The PDK used here is IHP SG13G2 with a modified .lib file: the timing, capacitance and power values were changed, while the .lef, .gds and wire RC files are unchanged. All results below are for the modified .lib, and differ from what the original PDK gives.

==> src/rtl/ag_string_sequencer.sv <==
// ag_string_sequencer: multi-cycle address generator for repeated string
// instructions (MOVS / STOS / LODS, optionally REP-prefixed). Captures the
// operands on START and then issues one memory request per element over a
// valid/ready handshake. Each element gets a check cycle and at least one
// request cycle.
//
// Build option: define AG_SEQ_LIMIT_CHECK_EN to enable per-element segment
// limit checking (FAULT state / LIMIT_EXC). Without it the CHK cycle is
// kept, so timing is identical, but it always proceeds to REQ.
module ag_string_sequencer #(
  parameter int ADDR_W    = 32,
  parameter int CNT_W     = 32,
  parameter int SEG_W     = 16,
  parameter int SEG_SHIFT = 16
) (
  input  logic              CLK,
  input  logic              RST,
  input  logic              START,
  input  logic [1:0]        MODE,
  input  logic [1:0]        SIZE,
  input  logic              DF,
  input  logic              REP,
  input  logic [CNT_W-1:0]  COUNT,
  input  logic [SEG_W-1:0]  SRC_SEG,
  input  logic [SEG_W-1:0]  DST_SEG,
  input  logic [ADDR_W-1:0] SRC_OFF,
  input  logic [ADDR_W-1:0] DST_OFF,
  input  logic [ADDR_W-1:0] SRC_LIMIT,
  input  logic [ADDR_W-1:0] DST_LIMIT,
  input  logic              REQ_RDY,
  input  logic              ABORT,
  output logic              BUSY,
  output logic              REQ_V,
  output logic              RD_EN,
  output logic              WR_EN,
  output logic [ADDR_W-1:0] RD_ADDR,
  output logic [ADDR_W-1:0] WR_ADDR,
  output logic [1:0]        REQ_SIZE,
  output logic [ADDR_W-1:0] SRC_OFF_OUT,
  output logic [ADDR_W-1:0] DST_OFF_OUT,
  output logic [CNT_W-1:0]  COUNT_OUT,
  output logic              DONE,
  output logic              LIMIT_EXC,
  output logic              MODE_ERR
);

  typedef enum logic [2:0] {
    ST_IDLE  = 3'd0,
    ST_CHK   = 3'd1,
    ST_REQ   = 3'd2,
    ST_FIN   = 3'd3,
    ST_FAULT = 3'd4
  } state_t;

  localparam logic [CNT_W-1:0] CNT_ONE = {{(CNT_W-1){1'b0}}, 1'b1};

  state_t            state_r;
  logic              mode_err_r;
  logic              rd_used_r;
  logic              wr_used_r;
  logic              df_r;
  logic [1:0]        size_r;
  logic [CNT_W-1:0]  count_r;
  logic [SEG_W-1:0]  src_seg_r;
  logic [SEG_W-1:0]  dst_seg_r;
  logic [ADDR_W-1:0] src_off_r;
  logic [ADDR_W-1:0] dst_off_r;
  logic [ADDR_W-1:0] rd_addr_r;
  logic [ADDR_W-1:0] wr_addr_r;

  // Element size in bytes (1, 2, 4 or 8) at address width.
  function automatic logic [ADDR_W-1:0] elem_bytes(input logic [1:0] sz);
    logic [ADDR_W-1:0] one_v;
    one_v = {{(ADDR_W-1){1'b0}}, 1'b1};
    return one_v << sz;
  endfunction

  // Linear address: (segment << SEG_SHIFT) + offset, wrapping at ADDR_W bits.
  function automatic logic [ADDR_W-1:0] lin_addr(input logic [SEG_W-1:0] seg,
                                                 input logic [ADDR_W-1:0] off);
    return ADDR_W'({{ADDR_W{1'b0}}, seg} << SEG_SHIFT) + off;
  endfunction

`ifdef AG_SEQ_LIMIT_CHECK_EN
  logic [ADDR_W-1:0] src_lim_r;
  logic [ADDR_W-1:0] dst_lim_r;

  // Fault when the last byte of the element lies beyond the limit; one extra
  // bit keeps an element straddling the top of the address space a fault.
  function automatic logic lim_fault(input logic [ADDR_W-1:0] off,
                                     input logic [ADDR_W-1:0] lim,
                                     input logic [1:0]        sz);
    logic [ADDR_W:0] last_v;
    last_v = {1'b0, off} + {1'b0, elem_bytes(sz)} - {{ADDR_W{1'b0}}, 1'b1};
    return last_v > {1'b0, lim};
  endfunction

  // Capture the limits with the rest of the operands.
  always_ff @(posedge CLK) begin
    if (RST) begin
      src_lim_r <= '0;
      dst_lim_r <= '0;
    end else if (state_r == ST_IDLE && START && MODE != 2'b11 &&
                 !(REP && COUNT == {CNT_W{1'b0}})) begin
      src_lim_r <= SRC_LIMIT;
      dst_lim_r <= DST_LIMIT;
    end
  end

  assign LIMIT_EXC = (state_r == ST_FAULT);
`else
  logic unused_limits_s;
  assign unused_limits_s = ^{SRC_LIMIT, DST_LIMIT};
  assign LIMIT_EXC       = 1'b0;
`endif

  // Sequencer FSM: operand capture, per-element check, request handshake.
  always_ff @(posedge CLK) begin
    if (RST) begin
      state_r    <= ST_IDLE;
      mode_err_r <= 1'b0;
      rd_used_r  <= 1'b0;
      wr_used_r  <= 1'b0;
      df_r       <= 1'b0;
      size_r     <= 2'b00;
      count_r    <= '0;
      src_seg_r  <= '0;
      dst_seg_r  <= '0;
      src_off_r  <= '0;
      dst_off_r  <= '0;
      rd_addr_r  <= '0;
      wr_addr_r  <= '0;
    end else begin
      mode_err_r <= 1'b0;
      if (state_r != ST_IDLE && ABORT) begin
        // Flush wins over everything, including a same-cycle handshake.
        state_r <= ST_IDLE;
      end else begin
        case (state_r)
          ST_IDLE: begin
            if (START) begin
              if (MODE == 2'b11) begin
                mode_err_r <= 1'b1;
              end else if (REP && COUNT == {CNT_W{1'b0}}) begin
                state_r <= ST_FIN;
              end else begin
                rd_used_r <= (MODE != 2'b01);
                wr_used_r <= (MODE != 2'b10);
                df_r      <= DF;
                size_r    <= SIZE;
                count_r   <= REP ? COUNT : CNT_ONE;
                src_seg_r <= SRC_SEG;
                dst_seg_r <= DST_SEG;
                src_off_r <= SRC_OFF;
                dst_off_r <= DST_OFF;
                state_r   <= ST_CHK;
              end
            end
          end
          ST_CHK: begin
            // Addresses are registered here so they hold through any stall.
            rd_addr_r <= rd_used_r ? lin_addr(src_seg_r, src_off_r) : '0;
            wr_addr_r <= wr_used_r ? lin_addr(dst_seg_r, dst_off_r) : '0;
`ifdef AG_SEQ_LIMIT_CHECK_EN
            if ((rd_used_r && lim_fault(src_off_r, src_lim_r, size_r)) ||
                (wr_used_r && lim_fault(dst_off_r, dst_lim_r, size_r))) begin
              state_r <= ST_FAULT;
            end else begin
              state_r <= ST_REQ;
            end
`else
            state_r <= ST_REQ;
`endif
          end
          ST_REQ: begin
            if (REQ_RDY) begin
              if (rd_used_r) begin
                src_off_r <= df_r ? src_off_r - elem_bytes(size_r)
                                  : src_off_r + elem_bytes(size_r);
              end
              if (wr_used_r) begin
                dst_off_r <= df_r ? dst_off_r - elem_bytes(size_r)
                                  : dst_off_r + elem_bytes(size_r);
              end
              count_r <= count_r - CNT_ONE;
              state_r <= (count_r == CNT_ONE) ? ST_FIN : ST_CHK;
            end
          end
          ST_FIN:   state_r <= ST_IDLE;
          ST_FAULT: state_r <= ST_IDLE;
          default:  state_r <= ST_IDLE;
        endcase
      end
    end
  end

  assign BUSY        = (state_r != ST_IDLE);
  assign REQ_V       = (state_r == ST_REQ);
  assign RD_EN       = (state_r == ST_REQ) && rd_used_r;
  assign WR_EN       = (state_r == ST_REQ) && wr_used_r;
  assign RD_ADDR     = rd_addr_r;
  assign WR_ADDR     = wr_addr_r;
  assign REQ_SIZE    = size_r;
  assign SRC_OFF_OUT = src_off_r;
  assign DST_OFF_OUT = dst_off_r;
  assign COUNT_OUT   = count_r;
  assign DONE        = (state_r == ST_FIN);
  assign MODE_ERR    = mode_err_r;

endmodule

==> config.mk <==
export PLATFORM = ihp-sg13g2
export DESIGN_NAME = ag_string_sequencer
export DESIGN_NICKNAME = d
export VERILOG_FILES = /design/src/rtl/ag_string_sequencer.sv
export SDC_FILE = /design/constraint.sdc
export NUM_CORES = 1
export LEC_CHECK = 0
export ABC_CLOCK_PERIOD_IN_PS = 1600
export BUFFER_PORTS_ARGS = -buffer_cell sg13g2_buf_4
export CORE_MARGIN = 24
export CORE_UTILIZATION = 50
export CTS_CLUSTER_SIZE = 6
export DETAILED_ROUTE_END_ITERATION = 16
export GPL_TIMING_DRIVEN = 0
export LIB_FILES = /design/modified/sg13g2_stdcell_typ_1p20V_25C.lib
export PLACE_DENSITY_LB_ADDON = 0.15
export SLEW_MARGIN = 20
export SYNTH_ARGS = -nofsm -noshare
export SYNTH_HDL_FRONTEND = slang
export SYNTH_SLANG_ARGS = --single-unit
==> constraint.sdc <==
create_clock -name CLK -period 1.6 [get_ports CLK]
set_input_delay 0.32 -clock CLK [delete_from_list [all_inputs] [get_ports CLK]]
set_output_delay 0.32 -clock CLK [all_outputs]
set_load 0.005 [all_outputs]
==> ihp-sg13g2_excerpts/config.mk <==
# From ihp-sg13g2/config.mk (excerpt)
# A value set with ?= is a default, which the design's own settings replace.
export DONT_USE_CELLS += \
sg13g2_lgcp_1 \
sg13g2_sighold \
sg13g2_slgcp_1 \
sg13g2_dfrbp_2
export IO_PLACER_V ?= Metal2
export IO_PLACER_H ?= Metal3
export CORE_MARGIN ?= 17.5
export PLACE_DENSITY ?= 0.65
export MIN_ROUTING_LAYER    ?= Metal2
export MAX_ROUTING_LAYER    ?= Metal5
==> ihp-sg13g2_excerpts/tech.lef <==
# From ihp-sg13g2/lef/sg13g2_tech.lef (excerpt)
LAYER Metal2
  TYPE ROUTING ;
  DIRECTION VERTICAL ;
  PITCH 0.48 ;
  WIDTH 0.20 ;
END Metal2
LAYER Metal3
  TYPE ROUTING ;
  DIRECTION HORIZONTAL ;
  PITCH 0.42 ;
  WIDTH 0.20 ;
END Metal3
LAYER Metal4
  TYPE ROUTING ;
  DIRECTION VERTICAL ;
  PITCH 0.48 ;
  WIDTH 0.20 ;
END Metal4
LAYER Metal5
  TYPE ROUTING ;
  DIRECTION HORIZONTAL ;
  PITCH 0.42 ;
  WIDTH 0.20 ;
END Metal5
# From ihp-sg13g2/lef/sg13g2_stdcell.lef (excerpt)
SITE CoreSite
  CLASS CORE ;
  SIZE 0.48 BY 3.78 ;
END CoreSite
==> ihp-sg13g2_excerpts/setRC.tcl <==
# From ihp-sg13g2/setRC.tcl (excerpt)
# Resistance in kohm and capacitance in pF, per um of wire. Final timing uses extracted values instead.
set_layer_rc -layer Metal2 -resistance 2.53519E-03 -capacitance 1.69121E-04
set_layer_rc -layer Metal3 -resistance 1.54329E-03 -capacitance 1.82832E-04
set_layer_rc -layer Metal4 -resistance 6.31424E-04 -capacitance 1.66454E-04
set_layer_rc -layer Metal5 -resistance 6.84051E-04 -capacitance 8.57431E-05
set_wire_rc -signal -resistance 2.07259E-03 -capacitance 1.73072E-04
set_wire_rc -clock -resistance 2.48603E-03 -capacitance 1.44812E-04
==> ihp-sg13g2_excerpts/modified/cells.lib <==
/* Modified .lib (not the original IHP SG13G2 values) */
/* Excerpt of the modified library that the flow read. Cells: for some kinds of gate, the type with
   the most instances after synthesis (run 1). It also covers part of the worst setup path after
   synthesis (run 1). Delay tables are given for some arcs of that path, cut to the rows and columns
   near its slews and loads. Of an arc's conditions, only those that set its delay on the path are
   kept. The other tables are samples, cut to their first index points. Other cells, attributes and
   tables are omitted. */
/* /design/modified/sg13g2_stdcell_typ_1p20V_25C.lib (modified) */
library (sg13g2_stdcell_typ_1p20V_25C) {
  delay_model : table_lookup;
  capacitive_load_unit (1,pf);
  leakage_power_unit : "1pW";
  time_unit : "1ns";
  voltage_unit : "1V";
  nom_voltage : 1.2;
  power_lut_template (POWER_7x7ds1) {
    variable_1 : input_transition_time;
    variable_2 : total_output_net_capacitance;
  }
  lu_table_template (TIMING_DELAY_7x7ds1) {
    variable_1 : input_net_transition;
    variable_2 : total_output_net_capacitance;
  }
  power_lut_template (passive_POWER_7x1ds1) {
    variable_1 : input_transition_time;
  }
  cell (sg13g2_a21oi_1) {
    area : 9.072;
    cell_leakage_power : 140.807;
    pin (Y) {
      direction : "output";
      function : "!((A1*A2)+B1)";
      internal_power () {
        related_pin : "B1";
        rise_power (POWER_7x7ds1) {
          index_1 ("0.0186, 0.0966, 0.174");
          index_2 ("0.001, 0.0234");
          values ( \
            "0.0019843, 0.00238021", \
            "0.00193171, 0.00216001", \
            "0.00206797, 0.00209228" \
          );
        }
      }
    }
    pin (A1) {
      direction : "input";
      capacitance : 0.0029235;
    }
    pin (A2) {
      direction : "input";
      capacitance : 0.00295801;
    }
    pin (B1) {
      direction : "input";
      capacitance : 0.00279194;
    }
  }
  cell (sg13g2_a221oi_1) {
    area : 14.5152;
    pin (Y) {
      direction : "output";
      function : "!((A1*A2)+(B1*B2)+C1)";
      timing () {
        related_pin : "A2";
        timing_sense : negative_unate;
        timing_type : combinational;
        when : "(A1 * B1 * !B2 * !C1)";
        cell_rise (TIMING_DELAY_7x7ds1) {
          index_1 ("0.0186, 0.0966");
          index_2 ("0.001, 0.0234");
          values ( \
            "0.096083, 0.257806", \
            "0.120599, 0.28334" \
          );
        }
      }
    }
    pin (A1) {
      direction : "input";
      capacitance : 0.00287755;
    }
    pin (A2) {
      direction : "input";
      capacitance : 0.0029124;
    }
    pin (B1) {
      direction : "input";
      capacitance : 0.00283679;
    }
    pin (B2) {
      direction : "input";
      capacitance : 0.00292997;
    }
    pin (C1) {
      direction : "input";
      capacitance : 0.00277022;
    }
  }
  cell (sg13g2_and2_1) {
    area : 9.072;
    cell_leakage_power : 172.013;
    pin (X) {
      direction : "output";
      function : "(A*B)";
      timing () {
        related_pin : "A";
        timing_sense : positive_unate;
        timing_type : combinational;
        cell_rise (TIMING_DELAY_7x7ds1) {
          index_1 ("0.0186, 0.0966");
          index_2 ("0.001, 0.0234");
          values ( \
            "0.0464082, 0.0945574", \
            "0.068941, 0.117772" \
          );
        }
      }
    }
    pin (A) {
      direction : "input";
      capacitance : 0.00241543;
    }
    pin (B) {
      direction : "input";
      capacitance : 0.00240931;
    }
  }
  cell (sg13g2_buf_1) {
    area : 7.2576;
    cell_leakage_power : 112.523;
    pin (X) {
      direction : "output";
      function : "A";
      internal_power () {
        related_pin : "A";
        rise_power (POWER_7x7ds1) {
          index_1 ("0.0186, 0.0966, 0.174");
          index_2 ("0.001, 0.0234, 0.039");
          values ( \
            "0.00497155, 0.00532825, 0.00531908", \
            "0.00473545, 0.00502783, 0.00509464", \
            "0.0047685, 0.00498299, 0.00499049" \
          );
        }
      }
    }
    pin (A) {
      direction : "input";
      capacitance : 0.00199178;
    }
  }
  cell (sg13g2_buf_4) {
    area : 14.5152;
    pin (X) {
      direction : "output";
      function : "A";
      timing () {
        related_pin : "A";
        timing_sense : positive_unate;
        timing_type : combinational;
        cell_rise (TIMING_DELAY_7x7ds1) {
          index_1 ("0.0186, 0.0966, 0.174");
          index_2 ("0.001, 0.0936");
          values ( \
            "0.0496039, 0.10253", \
            "0.0787934, 0.132548", \
            "0.0994483, 0.154934" \
          );
        }
      }
    }
    pin (A) {
      direction : "input";
      capacitance : 0.00325789;
    }
  }
  cell (sg13g2_dfrbpq_1) {
    area : 48.9888;
    cell_leakage_power : 689.197;
    pin (Q) {
      direction : "output";
      function : "IQ";
      timing () {
        related_pin : "CLK";
        timing_sense : non_unate;
        timing_type : rising_edge;
        cell_fall (TIMING_DELAY_7x7ds1) {
          index_1 ("0.0186, 0.0966, 0.174");
          index_2 ("0.001, 0.0234, 0.039");
          values ( \
            "0.165085, 0.223756, 0.260792", \
            "0.205327, 0.264133, 0.301315", \
            "0.232379, 0.291154, 0.328296" \
          );
        }
      }
    }
    pin (CLK) {
      direction : "input";
      capacitance : 0.00227114;
      internal_power () {
        rise_power (passive_POWER_7x1ds1) {
          index_1 ("0.0186, 0.0966, 0.174");
          values ( \
            "0.00950025, 0.00916803, 0.00919073" \
          );
        }
      }
    }
    pin (D) {
      direction : "input";
      capacitance : 0.00116409;
    }
    pin (RESET_B) {
      direction : "input";
      capacitance : 0.00417106;
    }
    ff (IQ,IQN) {
      clear : "RESET_B'";
      clocked_on : "CLK";
      next_state : "D";
    }
  }
  cell (sg13g2_inv_1) {
    area : 5.4432;
    cell_leakage_power : 60.4831;
    pin (Y) {
      direction : "output";
      function : "!(A)";
      timing () {
        related_pin : "A";
        timing_sense : negative_unate;
        timing_type : combinational;
        cell_rise (TIMING_DELAY_7x7ds1) {
          index_1 ("0.0186, 0.0966, 0.174");
          index_2 ("0.001, 0.0234");
          values ( \
            "0.0137783, 0.0568809", \
            "0.0266884, 0.0853439", \
            "0.0331377, 0.10789" \
          );
        }
      }
    }
    pin (A) {
      direction : "input";
      capacitance : 0.00206456;
    }
  }
  cell (sg13g2_mux2_1) {
    area : 18.144;
    cell_leakage_power : 283.29;
    pin (X) {
      direction : "output";
      function : "(!S*A0)+(S*A1)";
      timing () {
        related_pin : "A0";
        timing_sense : positive_unate;
        timing_type : combinational;
        cell_rise (TIMING_DELAY_7x7ds1) {
          index_1 ("0.0186, 0.0966");
          index_2 ("0.001, 0.0234");
          values ( \
            "0.0544337, 0.103091", \
            "0.0789026, 0.127789" \
          );
        }
      }
    }
    pin (A0) {
      direction : "input";
      capacitance : 0.00211322;
    }
    pin (A1) {
      direction : "input";
      capacitance : 0.0021923;
    }
    pin (S) {
      direction : "input";
      capacitance : 0.00383824;
    }
  }
  cell (sg13g2_nand2_1) {
    area : 7.2576;
    cell_leakage_power : 133.243;
    pin (Y) {
      direction : "output";
      function : "!(A*B)";
      timing () {
        related_pin : "A";
        timing_sense : negative_unate;
        timing_type : combinational;
        cell_rise (TIMING_DELAY_7x7ds1) {
          index_1 ("0.0186, 0.0966, 0.174");
          index_2 ("0.001, 0.0234");
          values ( \
            "0.0238539, 0.0912033", \
            "0.0458909, 0.135989", \
            "0.0568883, 0.171473" \
          );
        }
      }
    }
    pin (A) {
      direction : "input";
      capacitance : 0.00219331;
    }
    pin (B) {
      direction : "input";
      capacitance : 0.00226337;
    }
  }
  cell (sg13g2_nor2_1) {
    area : 7.2576;
    cell_leakage_power : 130.19;
    pin (Y) {
      direction : "output";
      function : "!(A+B)";
    }
    pin (A) {
      direction : "input";
      capacitance : 0.00209807;
    }
    pin (B) {
      direction : "input";
      capacitance : 0.00201415;
    }
  }
  cell (sg13g2_nor3_1) {
    area : 9.072;
    pin (Y) {
      direction : "output";
      function : "!(A+B+C)";
      timing () {
        related_pin : "A";
        timing_sense : negative_unate;
        timing_type : combinational;
        cell_fall (TIMING_DELAY_7x7ds1) {
          index_1 ("0.0186, 0.0966");
          index_2 ("0.001, 0.0234, 0.039");
          values ( \
            "0.0227984, 0.0645338, 0.0920598", \
            "0.0483847, 0.103052, 0.132414" \
          );
        }
      }
    }
    pin (A) {
      direction : "input";
      capacitance : 0.00207758;
    }
    pin (B) {
      direction : "input";
      capacitance : 0.00208536;
    }
    pin (C) {
      direction : "input";
      capacitance : 0.00200014;
    }
  }
  cell (sg13g2_o21ai_1) {
    area : 9.072;
    cell_leakage_power : 193.759;
    pin (Y) {
      direction : "output";
      function : "!((A1+A2)*B1)";
      timing () {
        related_pin : "A1";
        timing_sense : negative_unate;
        timing_type : combinational;
        cell_rise (TIMING_DELAY_7x7ds1) {
          index_1 ("0.0186, 0.0966");
          index_2 ("0.001, 0.0234");
          values ( \
            "0.0601573, 0.201264", \
            "0.0858135, 0.230429" \
          );
        }
        cell_fall (TIMING_DELAY_7x7ds1) {
          index_1 ("0.0186, 0.0966");
          index_2 ("0.001, 0.0234");
          values ( \
            "0.0417084, 0.127246", \
            "0.065891, 0.158899" \
          );
        }
      }
    }
    pin (A1) {
      direction : "input";
      capacitance : 0.00310183;
    }
    pin (A2) {
      direction : "input";
      capacitance : 0.00307335;
    }
    pin (B1) {
      direction : "input";
      capacitance : 0.00295286;
    }
  }
  cell (sg13g2_or2_1) {
    area : 9.072;
    cell_leakage_power : 184.981;
    pin (X) {
      direction : "output";
      function : "(A+B)";
      timing () {
        related_pin : "A";
        timing_sense : positive_unate;
        timing_type : combinational;
        cell_fall (TIMING_DELAY_7x7ds1) {
          index_1 ("0.0186, 0.0966");
          index_2 ("0.001, 0.0234");
          values ( \
            "0.0639825, 0.108589", \
            "0.0842407, 0.129415" \
          );
        }
      }
    }
    pin (A) {
      direction : "input";
      capacitance : 0.00254281;
    }
    pin (B) {
      direction : "input";
      capacitance : 0.00236603;
    }
  }
  cell (sg13g2_tiehi) {
    area : 7.2576;
    cell_leakage_power : 94.0671;
    pin (L_HI) {
      direction : "output";
      function : "1";
    }
  }
  cell (sg13g2_xnor2_1) {
    area : 14.5152;
    cell_leakage_power : 183.081;
    pin (Y) {
      direction : "output";
      function : "!(A^B)";
      timing () {
        related_pin : "A";
        timing_sense : non_unate;
        timing_type : combinational;
        cell_rise (TIMING_DELAY_7x7ds1) {
          index_1 ("0.0186, 0.0966");
          index_2 ("0.001, 0.0234, 0.039");
          values ( \
            "0.0625555, 0.214377, 0.317799", \
            "0.0942285, 0.25137, 0.355211" \
          );
        }
      }
    }
    pin (A) {
      direction : "input";
      capacitance : 0.00567801;
    }
    pin (B) {
      direction : "input";
      capacitance : 0.00513919;
    }
  }
}
Results with the modified .lib:
# Yosys cells after proc, flatten, opt, wreduce, memory -nomap -nowiden
# Index checks and enable logic that the tools add are counted.
totals:
  ff_bits: 201
  input_bits: 203
  output_inout_bits: 169
  elab_cells: 84
op_classes:
  n_addsub: 7
  n_eq_ne: 13
  shift: 1
  muxes: 29
  bitwise_logic: 5
  reduce_logical: 16
op_table:
  columns: ["op", "count"]
  rows:
  - ["32-bit two-way mux", 19]
  - ["32-bit case mux with 2 select lines", 3]
  - ["32-bit adder", 4]
  - ["32-bit subtractor", 2]
  - ["32-bit by 1-bit equality test with 1-bit output (second input constant)", 1]
  - ["32-bit logical NOT", 1]
  - ["1-bit by 2-bit left shift with 32-bit output (first input constant)", 1]
  - ["32-bit by 1-bit subtractor with 32-bit output (second input constant)", 1]
  - ["7-bit AND reduction", 2]
  - ["2-bit != test (second input constant)", 5]
  - ["3-bit two-way mux", 3]
  - ["3-bit case mux with 3 select lines", 1]
  - ["3-bit by 2-bit equality test with 1-bit output (second input constant)", 2]
  - ["2-bit by 1-bit != test with 1-bit output (second input constant)", 3]
  - ["6-bit AND reduction", 1]
  - ["1-bit NOT", 5]
  - ["5-bit AND reduction", 1]
  - ["1-bit logical AND", 4]
  - ["2-bit two-way mux", 2]
  - ["4-bit OR reduction", 1]
  - ["3-bit by 1-bit equality test with 1-bit output (second input constant)", 1]
  - ["3-bit logical NOT", 1]
  - ["3-bit AND reduction", 1]
  - ["3-bit nonzero test", 1]
  - ["other kinds (5)", 5]

# Logic depth before layout (Yosys ltp)
# Gate-level depths: netlist (run 1).
depth:
  depth_word: 6
  ltp_mapped: 16

# Worst setup path after synthesis (run 1)
# OpenSTA, ideal clock, no wires.
synth_path:
  kind: "reg2reg"
  startpoint: "register src_off_r[17] (netlist: SRC_OFF_OUT[17])"
  endpoint: "register rd_addr_r[31] (netlist: RD_ADDR[31])"
  setup_ns: 0.128
  arrival_time_ns: 1.317
  path_slack_ns: 0.155
  path_stages_with_launch: 16
  n_path_buf: 5
  path_cell_list: "dfrbpq_1 -> buf_8 -> buf_8 -> or2_1 -> a221oi_1 -> o21ai_1 -> o21ai_1 -> buf_2 -> a221oi_1 -> buf_4 -> a221oi_1 -> buf_4 -> o21ai_1 -> o21ai_1 -> nor3_1 -> or4_1"
synth_via:
  elab_chain_cells: 2
synth_rtl:
  columns: ["item", "line_no", "text"]
  rows:
  - ["start, declared", "66", "logic [ADDR_W-1:0] src_off_r;"]
  - ["start signal, assigned", "178", "src_off_r <= df_r ? src_off_r - elem_bytes(size_r)"]
  - ["32-bit adder", "81", "return ADDR_W'({{ADDR_W{1'b0}}, seg} << SEG_SHIFT) + off;"]
  - ["32-bit two-way mux", "162", "rd_addr_r <= rd_used_r ? lin_addr(src_seg_r, src_off_r) : '0;"]
  - ["end signal, assigned", "162", null]
  - ["end, declared", "68", "logic [ADDR_W-1:0] rd_addr_r;"]
# Every way passes these cells.
# A chain may end at the register's enable or synchronous reset.

# Worst setup path in the final report (run 1)
layout_path:
  startpoint: "register dst_off_r[16] (netlist: DST_OFF_OUT[16])"
  endpoint: "register wr_addr_r[24] (netlist: WR_ADDR[24])"
layout_via:
  elab_chain_cells: 2
layout_rtl:
  columns: ["item", "line_no", "text"]
  rows:
  - ["start, declared", "67", "logic [ADDR_W-1:0] dst_off_r;"]
  - ["start signal, assigned", "182", "dst_off_r <= df_r ? dst_off_r - elem_bytes(size_r)"]
  - ["32-bit adder", "81", null]
  - ["32-bit two-way mux", "163", "wr_addr_r <= wr_used_r ? lin_addr(dst_seg_r, dst_off_r) : '0;"]
  - ["end signal, assigned", "163", null]
  - ["end, declared", "69", "logic [ADDR_W-1:0] wr_addr_r;"]
# Every way passes these cells.

# The excerpt's cells in the synthesized netlist (run 1)
synth_cell_usage:
  columns: ["cell_type", "count", "total_area_um2"]
  rows:
  - ["buf_1", 241, 1749.1]
  - ["nand2_1", 224, 1625.7]
  - ["dfrbpq_1", 200, 9797.8]
  - ["a21oi_1", 181, 1642.0]
  - ["nor2_1", 168, 1219.3]
  - ["o21ai_1", 159, 1442.4]
  - ["nor3_1", 74, 671.3]
  - ["and2_1", 67, 607.8]
  - ["inv_1", 63, 342.9]
  - ["xnor2_1", 50, 725.8]
  - ["or2_1", 32, 290.3]
  - ["mux2_1", 26, 471.7]
  - ["a221oi_1", 19, 275.8]
  - ["buf_4", 19, 275.8]
  - ["tiehi", 1, 7.3]
  - ["types not in the excerpt (24)", 563, 6164.9]
  - ["all cells", 2087, 27309.9]

# Worst setup path after synthesis (run 1), arc by arc
# OpenSTA, ideal clock, no wires.
synth_launch:
  kind: "reg2reg"
  launch_clock_arrival_ns: 0.0000
synth_arcs:
  columns: ["cell_type", "pins", "edges", "in_slew_ns", "load_cap_pF", "arc_delay_ns", "out_arrival_ns"]
  rows:
  - ["dfrbpq_1", "CLK->Q", "rise->fall", 0.0000, 0.0124, 0.1854, 0.1854]
  - ["buf_8", "A->X", "fall->fall", 0.0505, 0.0124, 0.0576, 0.2430]
  - ["buf_8", "A->X", "fall->fall", 0.0150, 0.0261, 0.0491, 0.2921]
  - ["or2_1", "A->X", "fall->fall", 0.0176, 0.0028, 0.0674, 0.3595]
  - ["a221oi_1", "B1->Y", "fall->rise", 0.0189, 0.0032, 0.0933, 0.4527]
  - ["o21ai_1", "A1->Y", "rise->fall", 0.0890, 0.0029, 0.0714, 0.5241]
  - ["o21ai_1", "A2->Y", "fall->rise", 0.0401, 0.0023, 0.0685, 0.5926]
  - ["buf_2", "A->X", "rise->rise", 0.0570, 0.0103, 0.0622, 0.6548]
  - ["a221oi_1", "A2->Y", "rise->fall", 0.0242, 0.0031, 0.0543, 0.7092]
  - ["buf_4", "A->X", "fall->fall", 0.0640, 0.0137, 0.0652, 0.7743]
  - ["a221oi_1", "A2->Y", "fall->rise", 0.0190, 0.0034, 0.1135, 0.8878]
  - ["buf_4", "A->X", "rise->rise", 0.0911, 0.0126, 0.0834, 0.9713]
  - ["o21ai_1", "A1->Y", "rise->fall", 0.0231, 0.0057, 0.0613, 1.0326]
  - ["o21ai_1", "A1->Y", "fall->rise", 0.0484, 0.0066, 0.1052, 1.1378]
  - ["nor3_1", "A->Y", "rise->fall", 0.0921, 0.0025, 0.0506, 1.1884]
  - ["or4_1", "B->X", "fall->fall", 0.0313, 0.0012, 0.1286, 1.3170]
synth_path_end:
  arrival_time_ns: 1.3170
  t_required_ns: 1.4721
  path_slack_ns: 0.1551

Results with the modified .lib:
==> results of run 1 <==
==> kinds of logic (layout without fill, tap and decap cells) <==
group / after synthesis / count (layout) / synth area share, %
xor+xnor: 64 / 64 / 3.40
compound gates: 500 / 500 / 18.1
flops: 200 / 200 / 35.9
other cells: 2 / 201 / 0.0531
buf+inv: 368 / 962 / 10.5
mux: 26 / 26 / 1.73
simple gates: 927 / 927 / 30.3
==> registers in the layout, summed over array words and instances, names as in the netlist <==
register     count
RD_ADDR         32
COUNT_OUT       32
rd_used_r        1
WR_ADDR         32
wr_used_r        1
DST_OFF_OUT     32
SRC_OFF_OUT     32
state_r          2
dst_seg_r       16
MODE_ERR         1
REQ_SIZE         2
src_seg_r       16
df_r             1
==> stage by stage <==
stage          hold slack [ns]  total power, mW  std cells  setup WS, ns  area (µm²)
2_1_floorplan            0.278             7.78       2286         0.155       28800
3_3_place_gp             0.284             8.77       2591        -0.321       33200
3_5_place_dp             0.290             9.00       2746        -0.735       34300
4_1_cts                  0.194             13.2       2831       -0.0463       36400
5_1_grt                  0.166             13.9       2880        -0.193       37500
6_report                 0.216             13.5       2880       -0.0885       37500
==> synth_stat cells <==
master,number,share of area [%]
sg13g2_nand2_1,224,6.0
sg13g2_nand3b_1,13,0.60
sg13g2_buf_2,38,1.3
sg13g2_buf_1,241,6.4
sg13g2_nand4_1,58,2.3
sg13g2_mux2_1,26,1.7
sg13g2_a21o_1,32,1.5
sg13g2_buf_4,19,1.0
sg13g2_and4_2,1,0.060
sg13g2_and4_1,10,0.53
sg13g2_or3_1,5,0.23
sg13g2_a221oi_1,19,1.0
sg13g2_nand2_2,1,0.040
sg13g2_inv_1,63,1.3
sg13g2_nor3_2,4,0.24
sg13g2_and3_1,19,0.88
sg13g2_tielo,1,0.027
sg13g2_nor2_1,168,4.5
sg13g2_nor2b_2,3,0.14
sg13g2_nor2b_1,23,0.76
sg13g2_xor2_1,14,0.74
sg13g2_nor3_1,74,2.5
sg13g2_nor4_1,45,1.8
sg13g2_a21oi_2,1,0.053
sg13g2_or2_2,1,0.040
sg13g2_a21oi_1,181,6.0
sg13g2_or4_1,13,0.69
sg13g2_nor2_2,4,0.16
sg13g2_nor4_2,5,0.40
sg13g2_buf_8,7,0.60
sg13g2_a22oi_1,108,4.3
sg13g2_o21ai_1,159,5.3
sg13g2_tiehi,1,0.027
sg13g2_nand3_1,103,3.4
sg13g2_dfrbpq_1,200,36
sg13g2_and2_1,67,2.2
sg13g2_or2_1,32,1.1
sg13g2_nand2b_1,54,1.8
sg13g2_xnor2_1,50,2.7
==> power breakdown <==
group	internal (mW)	switching [mW]	total (mW)
Clock	2.66	1.56	4.22
Combinational	1.30	1.78	3.08
Sequential	6.11	0.0915	6.20
==> final timing paths <==
| path | endpoint | slack (ns) | cells past startpoint |
|---|---|---|---|
| worst max-delay path | WR_ADDR[24] | -0.09 | 13 |
| worst min-delay path | src_seg_r[5] | 0.22 | 3 |
| worst max register to register | WR_ADDR[24] | -0.09 | 13 |
| worst min register to register | WR_ADDR[30] | 0.29 | 2 |
==> cell type report <==
class | instances | area share, %
clock buffers | 57 | 4.21
repair buffers | 548 | 18.1
flip-flops and latches | 200 | 26.2
plain buffers | 294 | 6.76
inverters | 63 | 0.925
tie cells | 201 | 3.89
multi-input cells | 1517 | 40.0
==> placed cells by master (no fill, tap or decap), types with 18 or more instances in the layout <==
| master | count |
|---|---|
| sg13g2_o21ai_1 | 159 |
| sg13g2_nand4_1 | 58 |
| sg13g2_nand3_1 | 103 |
| sg13g2_a221oi_1 | 19 |
| sg13g2_buf_16 | 20 |
| sg13g2_a21oi_1 | 171 |
| sg13g2_nor3_1 | 60 |
| sg13g2_buf_8 | 60 |
| sg13g2_mux2_1 | 26 |
| sg13g2_nor3_2 | 18 |
| sg13g2_or2_1 | 32 |
| sg13g2_nor4_1 | 31 |
| sg13g2_buf_1 | 400 |
| sg13g2_tiehi | 200 |
| sg13g2_nor2b_1 | 21 |
| sg13g2_a22oi_1 | 108 |
| sg13g2_xnor2_1 | 50 |
| sg13g2_dfrbpq_1 | 193 |
| sg13g2_buf_2 | 78 |
| sg13g2_and2_1 | 66 |
| sg13g2_a21o_1 | 32 |
| sg13g2_nor4_2 | 19 |
| sg13g2_nand2b_1 | 54 |
| sg13g2_inv_1 | 61 |
| sg13g2_buf_4 | 341 |
| sg13g2_nor2_1 | 164 |
| sg13g2_nand2_1 | 220 |
| sg13g2_and3_1 | 19 |
==> worst min-delay path, cell delays in order <==
cell and delay [ns]:
sg13g2_buf_4 0.04, sg13g2_nand2_1 0.03, sg13g2_a21oi_1 0.04
==> per-layer routing <==
| metal | global-route usage [%] | share of wire [%] | up-vias | wire [µm] |
|---|---|---|---|---|
| Metal2 | 35.1 | 42 | 8279 | 41700 |
| Metal5 | 0.0428 | 0.98 | - | 976 |
| Metal3 | 26.2 | 45 | 1453 | 45100 |
| Metal4 | 2.41 | 12 | 105 | 12000 |
| Metal1 | - | - | 8706 | - |
==> timing repair <==
item,CTS,global route
pin swaps,35,90
setup endpoints to repair,125,107
setup buffers,30,61
gates resized for setup,77,110
==> summary.txt, run 1 <==
PWR
-----------------------------------------------------------------------------------------------
Worst supply voltage drop on vdd .................................................     16400 µV
Areal power density over the cells ...............................................   360 nW/µm²
Leak pwr .........................................................................      1850 nW

SYNTH
-----------------------------------------------------------------------------------------------
Post-Synthesis Cell Area .........................................................    27300 µm²
Library cells used by synthesis ..................................................           39
Synth Instances ..................................................................         2087
Share of synthesized area occupied by flip-flops and latches .....................        35.9%
Syn. warnings ....................................................................            1
Register bit total from synthesis ................................................          200
Avg Inst Size Synth ..............................................................     13.1 µm²

STA
-----------------------------------------------------------------------------------------------
Highest clock rate ...............................................................    0.592 GHz
Count of final max-slew check failures ...........................................            0
Period minus WS final ............................................................      1.69 ns
Final setup violation count ......................................................           21
Remaining max-slew budget at the tightest pin ....................................        88.1%
Fraction of the cycle the final worst path needs .................................         106%
Pins over their fanout limit .....................................................            1
Setup repair after global routing missed its margin ..............................         true
Worst slew pin tran ..............................................................     0.299 ns
Clock tree skew after final layout ...............................................    0.0122 ns
Summed negative setup slack over all endpoints ...................................    -0.876 ns
Hold violation count in the final report .........................................            0
Smallest setup slack after layout ................................................   -0.0885 ns

FLOORPLAN
-----------------------------------------------------------------------------------------------
DIE WIDTH ........................................................................       282 µm
Effective utilization at floorplan ...............................................        50.8%
Number of top-level design ports .................................................          372
Placeable core area ..............................................................    53800 µm²
Die Footprint ....................................................................    79400 µm²
Tap cell instance count ..........................................................            0
Row count ........................................................................           61
Die outline height ...............................................................       282 µm

CRITICAL PATH
-----------------------------------------------------------------------------------------------
Startpoint type of the worst setup path ..........................................    flip-flop
Endpoint required time on the critical path ......................................      1.71 ns
Cell at the slowest stage of the critical path ................................... sg13g2_xnor2_1
Data arrival time of the critical path ...........................................      1.80 ns
Timing startpoint of the critical path ........................................... DST_OFF_OUT[16]
Slowest cell delay on critical path ..............................................      0.27 ns
Crit-path leading delay family ................................................... compound AO/OA/AOI/OAI gates
Count of buffering cells on the critical path with inverters included ............            4
Critical R2R Launch .............................................................. DST_OFF_OUT[16]
Cell breakdown of the critical path .............................................. buf_8 -> and2_1 -> a221oi_1 -> inv_1 -> a221oi_1 -> buf_2 -> buf_2 -> nor3_2 -> a21o_1 -> o21ai_1 -> xnor2_1 -> nand3_1 -> a21oi_1
CP endpoint kind .................................................................    flip-flop
CP Class ......................................................................... flip-flop to flip-flop
CP max FO ........................................................................            8

CLOCK NETWORK
-----------------------------------------------------------------------------------------------
Clock input transition at the sequential cells of the worst setup and hold paths .      0.02 ns
Hold Buf Count CTS ...............................................................            0
Clk sink count ...................................................................          200
H-tree depth .....................................................................            5
Maximum number of buffers from clock root to sink ................................            3
Number of buffers created by CTS .................................................           49
Insertion delay to the later sink of the worst-skew pair .........................      0.25 ns
TritonCTS clock tree .............................................................        built
Root cell of the clock tree ...................................................... sg13g2_buf_8

GRT
-----------------------------------------------------------------------------------------------
Tot GR Track Use .................................................................        15.7%
Global route total overflow ......................................................            0
Wire length of the first global-routing pass .....................................       140 mm
Vias in the first global route ...................................................        17514
Number of antenna violations at the first check in global routing ................            0
Largest net degree at the start of global routing ................................           17

ROUTE
-----------------------------------------------------------------------------------------------
Average wire per standard cell ...................................................      34.7 µm
Post-route DRC violation count ...................................................            0
Initial drt markers ..............................................................         2002
Average vias per placed instance .................................................         6.44
Total via count in the routed design .............................................        18543
Total Routed Length ..............................................................      99.8 mm
Antenna Nets Post-Route ..........................................................            0
Iteration count of the initial detailed-routing pass .............................            5

PLACE
-----------------------------------------------------------------------------------------------
Number of I/O port buffers .......................................................          305
Final HPWL DP ....................................................................      80.6 mm
Weighted congestion at the end of routability-driven global placement ............        0.592

FINISH
-----------------------------------------------------------------------------------------------
Area of the multi-input gates ....................................................    15000 µm²
Layout cell share with drive strength beyond 1 ...................................        20.0%
Total number of nets in the final design .........................................         3077
Number of filler cells placed in the layout ......................................         2706
N_diodes .........................................................................            0
Final standard cell utilization of the core ......................................        69.7%
FF/Latch Area ....................................................................     9810 µm²
Area added between synthesis and finish ..........................................        37.2%

STATUS
-----------------------------------------------------------------------------------------------
Violated checks .................................................................. max-fanout violations, negative setup slack
Status ........................................................................... finished with violations

FLOW RUN
-----------------------------------------------------------------------------------------------
MaxCap Viol Count ................................................................            0

WORST HOLD PATH
-----------------------------------------------------------------------------------------------
Worst Min Path Start .............................................................   SRC_SEG[5]
Tightest Hold Check Type ......................................................... input pin to flip-flop

(Power assumes the default switching activity.)
==> run 2: changes to the inputs <==
--- a/config.mk
+++ b/config.mk
@@ -5,7 +5,7 @@
 export SDC_FILE = /design/constraint.sdc
 export NUM_CORES = 1
 export LEC_CHECK = 0
-export ABC_CLOCK_PERIOD_IN_PS = 1600
+export ABC_CLOCK_PERIOD_IN_PS = 2200
 export BUFFER_PORTS_ARGS = -buffer_cell sg13g2_buf_4
 export CORE_MARGIN = 24
 export CORE_UTILIZATION = 50
@@ -14,6 +14,7 @@
 export GPL_TIMING_DRIVEN = 0
 export LIB_FILES = /design/modified/sg13g2_stdcell_typ_1p20V_25C.lib
 export PLACE_DENSITY_LB_ADDON = 0.15
+export SKIP_CTS_REPAIR_TIMING = 1
 export SLEW_MARGIN = 20
 export SYNTH_ARGS = -nofsm -noshare
 export SYNTH_HDL_FRONTEND = slang
==> constraint.sdc (replaced) <==
create_clock -name CLK -period 2.2 [get_ports CLK]
set_input_delay 0.44 -clock CLK [delete_from_list [all_inputs] [get_ports CLK]]
set_output_delay 0.44 -clock CLK [all_outputs]
set_load 0.005 [all_outputs]
Results with the modified .lib:
==> run 2 against run 1 <==
Compared with the run above:
- the run ends with max-fanout violations unresolved
- flip-flop and latch count did not move
- power down 28%
- count of clock-buffer cells in the layout stayed put
- cell area shrank 4.2%
- setup slack improved by 0.17 ns
- clock skew about the same
- clock power shrank 28%
- sequential power shrank 27%
- hold slack better by 0.078 ns
==> summary.txt, run 2 (synthesis results as in run 1) <==
FINISH
-----------------------------------------------------------------------------------------------
Final standard cell utilization of the core ......................................        66.7%   -2.9 points
Total number of nets in the final design .........................................         3000   -2.5%
FF/Latch Area ....................................................................     9800 µm²   -0.13%
N_diodes .........................................................................            0   unchanged
Layout cell share with drive strength beyond 1 ...................................        16.1%   -3.9 points
Area added between synthesis and finish ..........................................        31.4%
Area of the multi-input gates ....................................................    14600 µm²   -2.3%
Most frequent standard cell in the layout excluding fill and tap cells ........... sg13g2_buf_1
Number of filler cells placed in the layout ......................................         2821   +4.2%
Most frequent cells in the layout ................................................ sg13g2_buf_1 (390), sg13g2_buf_4 (324), sg13g2_nand2_1 (224), sg13g2_dfrbpq_1 (200), sg13g2_tiehi (200)

STA
-----------------------------------------------------------------------------------------------
Worst Hold Slack .................................................................     0.294 ns   +0.0781 ns
Clock tree skew after final layout ...............................................    0.0117 ns   -0.000477 ns
Fraction of the cycle the final worst path needs .................................        96.4%
Summed negative setup slack over all endpoints ...................................         0 ns   +0.876 ns
Highest clock rate ...............................................................    0.472 GHz
Count of final max-slew check failures ...........................................            0   unchanged
Setup repair after global routing missed its margin ..............................        false
Period minus WS final ............................................................      2.12 ns
Final setup violation count ......................................................            0   -100%
Remaining max-slew budget at the tightest pin ....................................        84.3%   -3.8 points
Worst slew pin tran ..............................................................     0.394 ns   +0.0953 ns
Hold violation count in the final report .........................................            0   unchanged
Pins over their fanout limit .....................................................            1   unchanged

CRITICAL PATH
-----------------------------------------------------------------------------------------------
Data arrival time of the critical path ...........................................      2.20 ns   +0.40 ns
CP endpoint kind .................................................................    flip-flop
Cell breakdown of the critical path .............................................. buf_4 -> nor4_1 -> nand4_1 -> nor4_1 -> a21oi_1 -> buf_2 -> nor2b_1 -> buf_1 -> buf_2 -> buf_1 -> buf_1 -> buf_1 -> a221oi_1
Endpoint required time on the critical path ......................................      2.28 ns   +0.57 ns
Count of buffering cells on the critical path with inverters included ............            7   +3
Dominant cell type by count on the critical path ................................. sg13g2_buf_1
Cell at the slowest stage of the critical path ................................... sg13g2_nor4_1
Crit-path leading delay family ................................................... simple AND/OR/NAND/NOR gates
Slowest cell delay on critical path ..............................................      0.29 ns   +0.02 ns
Startpoint type of the worst setup path ..........................................    input pin
CP max FO ........................................................................            8   unchanged
CP Class ......................................................................... input pin to flip-flop

GRT
-----------------------------------------------------------------------------------------------
Tot GR Track Use .................................................................        15.6%   -0.11 points
Vias in the first global route ...................................................        17344   -0.97%
Largest net degree at the start of global routing ................................           17   unchanged
Wire length of the first global-routing pass .....................................       138 mm   -0.84%
Number of antenna violations at the first check in global routing ................            0   unchanged
Global route total overflow ......................................................            0   unchanged

PLACE
-----------------------------------------------------------------------------------------------
Final HPWL DP ....................................................................      80.6 mm   unchanged
Number of I/O port buffers .......................................................          305   unchanged
Weighted congestion at the end of routability-driven global placement ............        0.592   unchanged

CLOCK NETWORK
-----------------------------------------------------------------------------------------------
Root cell of the clock tree ...................................................... sg13g2_buf_8
Number of buffers created by CTS .................................................           49   unchanged
H-tree depth .....................................................................            5   unchanged
Clock input transition at the sequential cells of the worst setup and hold paths .      0.02 ns   about the same
Clk sink count ...................................................................          200   unchanged
Maximum number of buffers from clock root to sink ................................            3   unchanged
TritonCTS clock tree .............................................................        built
Insertion delay to the later sink of the worst-skew pair .........................      0.25 ns   about the same

ROUTE
-----------------------------------------------------------------------------------------------
Metal2 layer wirelength in the final routing .....................................      40.5 mm   -2.9%
Average vias per placed instance .................................................         6.43   -0.11%
Total Routed Length ..............................................................      96.9 mm   -2.9%
Initial drt markers ..............................................................         1939   -3.1%
Post-route DRC violation count ...................................................            0   unchanged
Metal3 wire len ..................................................................      44.8 mm   -0.74%
Total via count in the routed design .............................................        18028   -2.8%
Wire length on Metal4 ............................................................      10.9 mm   -8.9%
Average wire per standard cell ...................................................      34.6 µm   -0.21%
Iteration count of the initial detailed-routing pass .............................            7   +2
Antenna Nets Post-Route ..........................................................            0   unchanged

FLOORPLAN
-----------------------------------------------------------------------------------------------
Placeable core area ..............................................................    53800 µm²   unchanged
DIE WIDTH ........................................................................       282 µm   unchanged
Effective utilization at floorplan ...............................................        50.8%   unchanged
Tap cell instance count ..........................................................            0   unchanged
Row count ........................................................................           61   unchanged
Die Footprint ....................................................................    79400 µm²   unchanged
Number of top-level design ports .................................................          372   unchanged
Die outline height ...............................................................       282 µm   unchanged

PWR
-----------------------------------------------------------------------------------------------
Leak pwr .........................................................................      1970 nW   +6.5%
Worst supply voltage drop on vdd .................................................     15500 µV   -5.1%
Areal power density over the cells ...............................................   269 nW/µm²   -25%

STATUS
-----------------------------------------------------------------------------------------------
Status ........................................................................... finished with violations
Violated checks .................................................................. max-fanout violations

FLOW RUN
-----------------------------------------------------------------------------------------------
MaxCap Viol Count ................................................................            0   unchanged

WORST HOLD PATH
-----------------------------------------------------------------------------------------------
Tightest Hold Check Type ......................................................... flip-flop to flip-flop

## run 2: cell count changes in the layout (fill, tap and decap cells not counted), sizes merged
cell and change:
buf -77
## run 2: path summary, 6_finish.rpt
check | end | depth (start not counted) | slack, ns | start
setup / recovery | SRC_OFF_OUT[0] | 13 | 0.08 | COUNT[18]
hold / removal | WR_ADDR[30] | 2 | 0.29 | WR_ADDR[30]
setup reg to reg | SRC_OFF_OUT[23] | 18 | 0.11 | df_r
hold reg to reg | WR_ADDR[30] | 2 | 0.29 | WR_ADDR[30]
## run 2: per-layer routing
| layer | global-route usage [%] | share of wire [%] |
|---|---|---|
| Metal2 | 34.8 | 42 |
| Metal3 | 26.2 | 46 |
| Metal4 | 2.24 | 11 |
| Metal5 | 0.0428 | 0.73 |
## run 2: power breakdown
group          total [mW]  internal (mW)  switching (mW)
clock                3.05           1.93            1.12
sequential           4.50           4.44          0.0634
combinational        2.10          0.849            1.25
## run 2: layout make-up
| cell class | count | area share [%] |
|---|---|---|
| buffer | 305 | 7.06 |
| multi-input combinational | 1517 | 40.7 |
| tie | 201 | 4.06 |
| sequential | 200 | 27.3 |
| timing repair buffer | 460 | 15.5 |
| clock buffer | 57 | 4.39 |
| inverter | 63 | 0.955 |
## run 2: worst register-to-register path, stage delays in order, from the launching register on
cell and delay [ns]:
sg13g2_dfrbpq_1 0.19, sg13g2_buf_8 0.05, sg13g2_buf_1 0.12, sg13g2_buf_1 0.09
sg13g2_buf_1 0.13, sg13g2_buf_2 0.09, sg13g2_buf_2 0.10, sg13g2_buf_2 0.08
sg13g2_buf_2 0.11, sg13g2_buf_2 0.10, sg13g2_buf_2 0.12, sg13g2_buf_1 0.11
sg13g2_buf_2 0.11, sg13g2_buf_2 0.09, sg13g2_buf_2 0.11, sg13g2_a22oi_1 0.10
sg13g2_o21ai_1 0.11, sg13g2_nand2_1 0.07, sg13g2_a21oi_1 0.07
## run 2: stage by stage
step	cells	worst slack (ns)	total power, mW	area, µm²
2_1_floorplan	2286	0.717	5.66	28800
3_3_place_gp	2591	0.159	6.38	33200
3_5_place_dp	2746	-0.135	6.55	34300
4_1_cts	2803	-0.117	9.59	35900
5_1_grt	2803	0.0264	9.99	35900
6_report	2803	0.0795	9.66	35900
==> run 3: changes to the inputs <==
--- a/config.mk
+++ b/config.mk
@@ -5,12 +5,13 @@
 export SDC_FILE = /design/constraint.sdc
 export NUM_CORES = 1
 export LEC_CHECK = 0
+export ABC_AREA = 1
 export ABC_CLOCK_PERIOD_IN_PS = 2200
-export BUFFER_PORTS_ARGS = -buffer_cell sg13g2_buf_4
 export CORE_MARGIN = 24
 export CORE_UTILIZATION = 50
 export CTS_CLUSTER_SIZE = 6
 export DETAILED_ROUTE_END_ITERATION = 16
+export DONT_BUFFER_PORTS = 1
 export GPL_TIMING_DRIVEN = 0
 export LIB_FILES = /design/modified/sg13g2_stdcell_typ_1p20V_25C.lib
 export PLACE_DENSITY_LB_ADDON = 0.15
Results with the modified .lib:
==> run 3 against run 2 <==
Compared with the run above:
- the run still ends with max-fanout violations unresolved
- synthesized area shrank 4.6%
- combinational power grew 16%
- via count shrank 18%
- cell count shrank 14%
- clock power grew 1%
- sequential power grew 8.0%
- die area shrank 3.8%
- hold slack gained 0.0020 ns
- fmax grew 1.0%
- register-to-register slack is essentially flat
==> summary.txt, run 3 <==
CLOCK NETWORK
-----------------------------------------------------------------------------------------------
TritonCTS clock tree .............................................................        built
Root cell of the clock tree ...................................................... sg13g2_buf_8
Maximum number of buffers from clock root to sink ................................            3   unchanged
Clk sink count ...................................................................          200   unchanged
Number of buffers created by CTS .................................................           49   unchanged
Clock input transition at the sequential cells of the worst setup and hold paths .      0.02 ns   about the same
Insertion delay to the later sink of the worst-skew pair .........................      0.24 ns   about the same
H-tree depth .....................................................................            5   unchanged

FINISH
-----------------------------------------------------------------------------------------------
Number of filler cells placed in the layout ......................................         2921   +3.5%
Total number of nets in the final design .........................................         2619   -13%
Most frequent standard cell in the layout excluding fill and tap cells ........... sg13g2_nor2_1
Final standard cell utilization of the core ......................................        58.8%   -8.0 points
N_diodes .........................................................................            0   unchanged
Area added between synthesis and finish ..........................................        14.7%
FF/Latch Area ....................................................................     9800 µm²   unchanged
Layout cell share with drive strength beyond 1 ...................................        9.25%   -6.9 points
Area of the multi-input gates ....................................................    13200 µm²   -9.5%
Most frequent cells in the layout ................................................ sg13g2_nor2_1 (570), sg13g2_inv_1 (260), sg13g2_buf_1 (203), sg13g2_dfrbpq_1 (200), sg13g2_tiehi (200)

GRT
-----------------------------------------------------------------------------------------------
Number of antenna violations at the first check in global routing ................            0   unchanged
Tot GR Track Use .................................................................        13.3%   -2.2 points
Global route total overflow ......................................................            0   unchanged
Largest net degree at the start of global routing ................................           17   unchanged
Vias in the first global route ...................................................        13978   -19%
Wire length of the first global-routing pass .....................................       112 mm   -19%

ROUTE
-----------------------------------------------------------------------------------------------
Average vias per placed instance .................................................         6.09   -5.3%
Total via count in the routed design .............................................        14759   -18%
Initial drt markers ..............................................................          919   -53%
Metal2 layer wirelength in the final routing .....................................      37.3 mm   -7.9%
Average wire per standard cell ...................................................      32.6 µm   -5.7%
Antenna Nets Post-Route ..........................................................            0   unchanged
Metal3 wire len ..................................................................      36.4 mm   -19%
Post-route DRC violation count ...................................................            0   unchanged
Total Routed Length ..............................................................      79.0 mm   -19%
Wire length on Metal4 ............................................................      5.13 mm   -53%
Iteration count of the initial detailed-routing pass .............................            5   -2

STA
-----------------------------------------------------------------------------------------------
Setup repair after global routing missed its margin ..............................        false
Final setup violation count ......................................................            0   unchanged
Smallest setup slack after layout ................................................     0.101 ns   +0.0216 ns
Pins over their fanout limit .....................................................            1   unchanged
Period minus WS final ............................................................      2.10 ns   -0.0216 ns
Count of final max-slew check failures ...........................................            0   unchanged
Hold violation count in the final report .........................................            0   unchanged
Clock tree skew after final layout ...............................................   0.00892 ns   -0.00282 ns
Remaining max-slew budget at the tightest pin ....................................        89.5%   +5.3 points
Highest clock rate ...............................................................    0.476 GHz   +1.0%
Summed negative setup slack over all endpoints ...................................         0 ns   unchanged
Worst slew pin tran ..............................................................     0.262 ns   -0.132 ns
Fraction of the cycle the final worst path needs .................................        95.4%   -0.98 points

SYNTH
-----------------------------------------------------------------------------------------------
Primary FF master, synth ......................................................... sg13g2_dfrbpq_1
Dominant cell type by area after synthesis ....................................... sg13g2_dfrbpq_1
Library cells used by synthesis ..................................................           34   -13%
Most common cell in the synthesized netlist ...................................... sg13g2_nor2_1
Share of synthesized area occupied by flip-flops and latches .....................        37.6%   +1.7 points
Synth top area cells ............................................................. sg13g2_dfrbpq_1 (38%), sg13g2_nor2_1 (16%), sg13g2_a21oi_1 (6.6%)
Post-synth top cells ............................................................. sg13g2_nor2_1 (573), sg13g2_inv_1 (260), sg13g2_dfrbpq_1 (200), sg13g2_a21oi_1 (190), sg13g2_nor3_1 (128)
Synth Instances ..................................................................         2072   -0.72%
Register bit total from synthesis ................................................          200   unchanged
Avg Inst Size Synth ..............................................................     12.6 µm²   -3.9%
Top-area cell type share of the netlist area .....................................        37.6%   +1.7 points
Syn. warnings ....................................................................            1   unchanged
Post-Synthesis Cell Area .........................................................    26100 µm²   -4.6%

FLOORPLAN
-----------------------------------------------------------------------------------------------
Placeable core area ..............................................................    50800 µm²   -5.5%
Die outline height ...............................................................       276 µm   -1.9%
Number of top-level design ports .................................................          372   unchanged
DIE WIDTH ........................................................................       276 µm   -1.9%
Row count ........................................................................           59   -3.3%
Tap cell instance count ..........................................................            0   unchanged
Die Footprint ....................................................................    76400 µm²   -3.8%
Effective utilization at floorplan ...............................................        51.3%   +0.48 points

PLACE
-----------------------------------------------------------------------------------------------
Weighted congestion at the end of routability-driven global placement ............        0.571   -3.6%
Number of I/O port buffers .......................................................            0   -100%
Post-Place Worst Slack ...........................................................    -0.730 ns   -0.594 ns
Final HPWL DP ....................................................................      65.8 mm   -18%

WORST HOLD PATH
-----------------------------------------------------------------------------------------------
Worst Min Path Start .............................................................   SRC_SEG[3]
Tightest Hold Check Type ......................................................... input pin to flip-flop
Hold path cells ..................................................................            2   unchanged

STATUS
-----------------------------------------------------------------------------------------------
Violated checks .................................................................. max-fanout violations
Status ........................................................................... finished with violations

CRITICAL PATH
-----------------------------------------------------------------------------------------------
CP max FO ........................................................................            8   unchanged
CP Class ......................................................................... flip-flop to flip-flop
Endpoint required time on the critical path ......................................      2.29 ns   about the same
Startpoint type of the worst setup path ..........................................    flip-flop
Worst setup path endpoint ........................................................ SRC_OFF_OUT[29]
Timing startpoint of the critical path ...........................................         df_r
Reg-to-reg critical path endpoint ................................................ SRC_OFF_OUT[29]
Cell count of the worst reg-to-reg path ..........................................           20   +2
Internal reg-to-reg setup slack ..................................................      0.10 ns   about the same
CP endpoint kind .................................................................    flip-flop
Data arrival time of the critical path ...........................................      2.19 ns   about the same
Critical R2R Launch ..............................................................         df_r

FLOW RUN
-----------------------------------------------------------------------------------------------
MaxCap Viol Count ................................................................            0   unchanged

PWR
-----------------------------------------------------------------------------------------------
Areal power density over the cells ...............................................   348 nW/µm²   +29%
Leak pwr .........................................................................      2190 nW   +11%
Worst supply voltage drop on vdd .................................................     14100 µV   -9.2%

-- run 3: how the worst min path moves through the flow --
stage | slack (ns) | to
2_1_floorplan | 0.28 | dst_seg_r[0]
3_3_place_gp | 0.29 | dst_seg_r[5]
3_5_place_dp | 0.29 | dst_seg_r[5]
4_1_cts | 0.26 | dst_seg_r[9]
5_1_grt | 0.26 | dst_seg_r[9]
6_report | 0.30 | src_seg_r[3]
-- run 3: logic make-up (layout without fill, tap and decap cells) --
logic type                count (synthesis)  after routing  share of synthesized area [%]
and+or+nand+nor                         968            968                           30.8
buffers and inverters                   426            577                           11.7
AOI/OAI and AO/OA                       371            371                           14.0
DFF                                     200            200                           37.6
xor gates and xnor gates                105            105                           5.85
other                                     2            201                         0.0557
-- run 3: layout make-up --
type	instances	area share [%]
plain buffers	154	5.20
inverters	272	5.06
repair buffers	94	2.51
multi-input cells	1444	44.3
clock buffers	57	5.28
flip-flops and latches	200	32.8
tie cells	201	4.88
-- run 3: power by group --
group,internal [mW],total (mW),switching (mW)
registers,4.62,4.86,0.238
clock network,1.93,3.09,1.15
logic,0.987,2.44,1.45
total,7.54,10.4,2.84
-- run 3: per-stage QoR --
| stage | power, mW | cells | cell area, µm² | hold slack (ns) |
|---|---|---|---|---|
| after floorplan | 6.49 | 2271 | 27500 | 0.277 |
| after global placement | 7.06 | 2271 | 27500 | 0.286 |
| after detailed placement | 7.25 | 2365 | 28200 | 0.293 |
| after CTS | 10.3 | 2422 | 29800 | 0.263 |
| after global routing | 10.9 | 2422 | 29900 | 0.264 |
| final | 10.4 | 2422 | 29900 | 0.296 |
-- run 3: metal layers --
metal	up-vias	global-route usage [%]	share of wire (%)
Metal1	7237	-	-
Metal2	6850	31.4	47
Metal3	655	22.0	46
Metal4	17	0.924	6.5
Metal5	-	0	0.18
-- run 3: worst max-delay path, cell delays in order, from the launching register on --
cell,delay (ns)
sg13g2_dfrbpq_1,0.19
sg13g2_buf_8,0.06
sg13g2_buf_4,0.08
sg13g2_buf_4,0.08
sg13g2_buf_4,0.09
sg13g2_buf_2,0.08
sg13g2_buf_4,0.10
sg13g2_buf_2,0.10
sg13g2_buf_4,0.10
sg13g2_buf_2,0.10
sg13g2_buf_2,0.14
sg13g2_xnor2_1,0.14
sg13g2_inv_1,0.05
sg13g2_nor2_1,0.06
sg13g2_nand3_1,0.11
sg13g2_nor3_2,0.10
sg13g2_nor2_1,0.06
sg13g2_xor2_1,0.12
sg13g2_a21oi_1,0.07
sg13g2_nor2_1,0.03
sg13g2_nor2_1,0.07
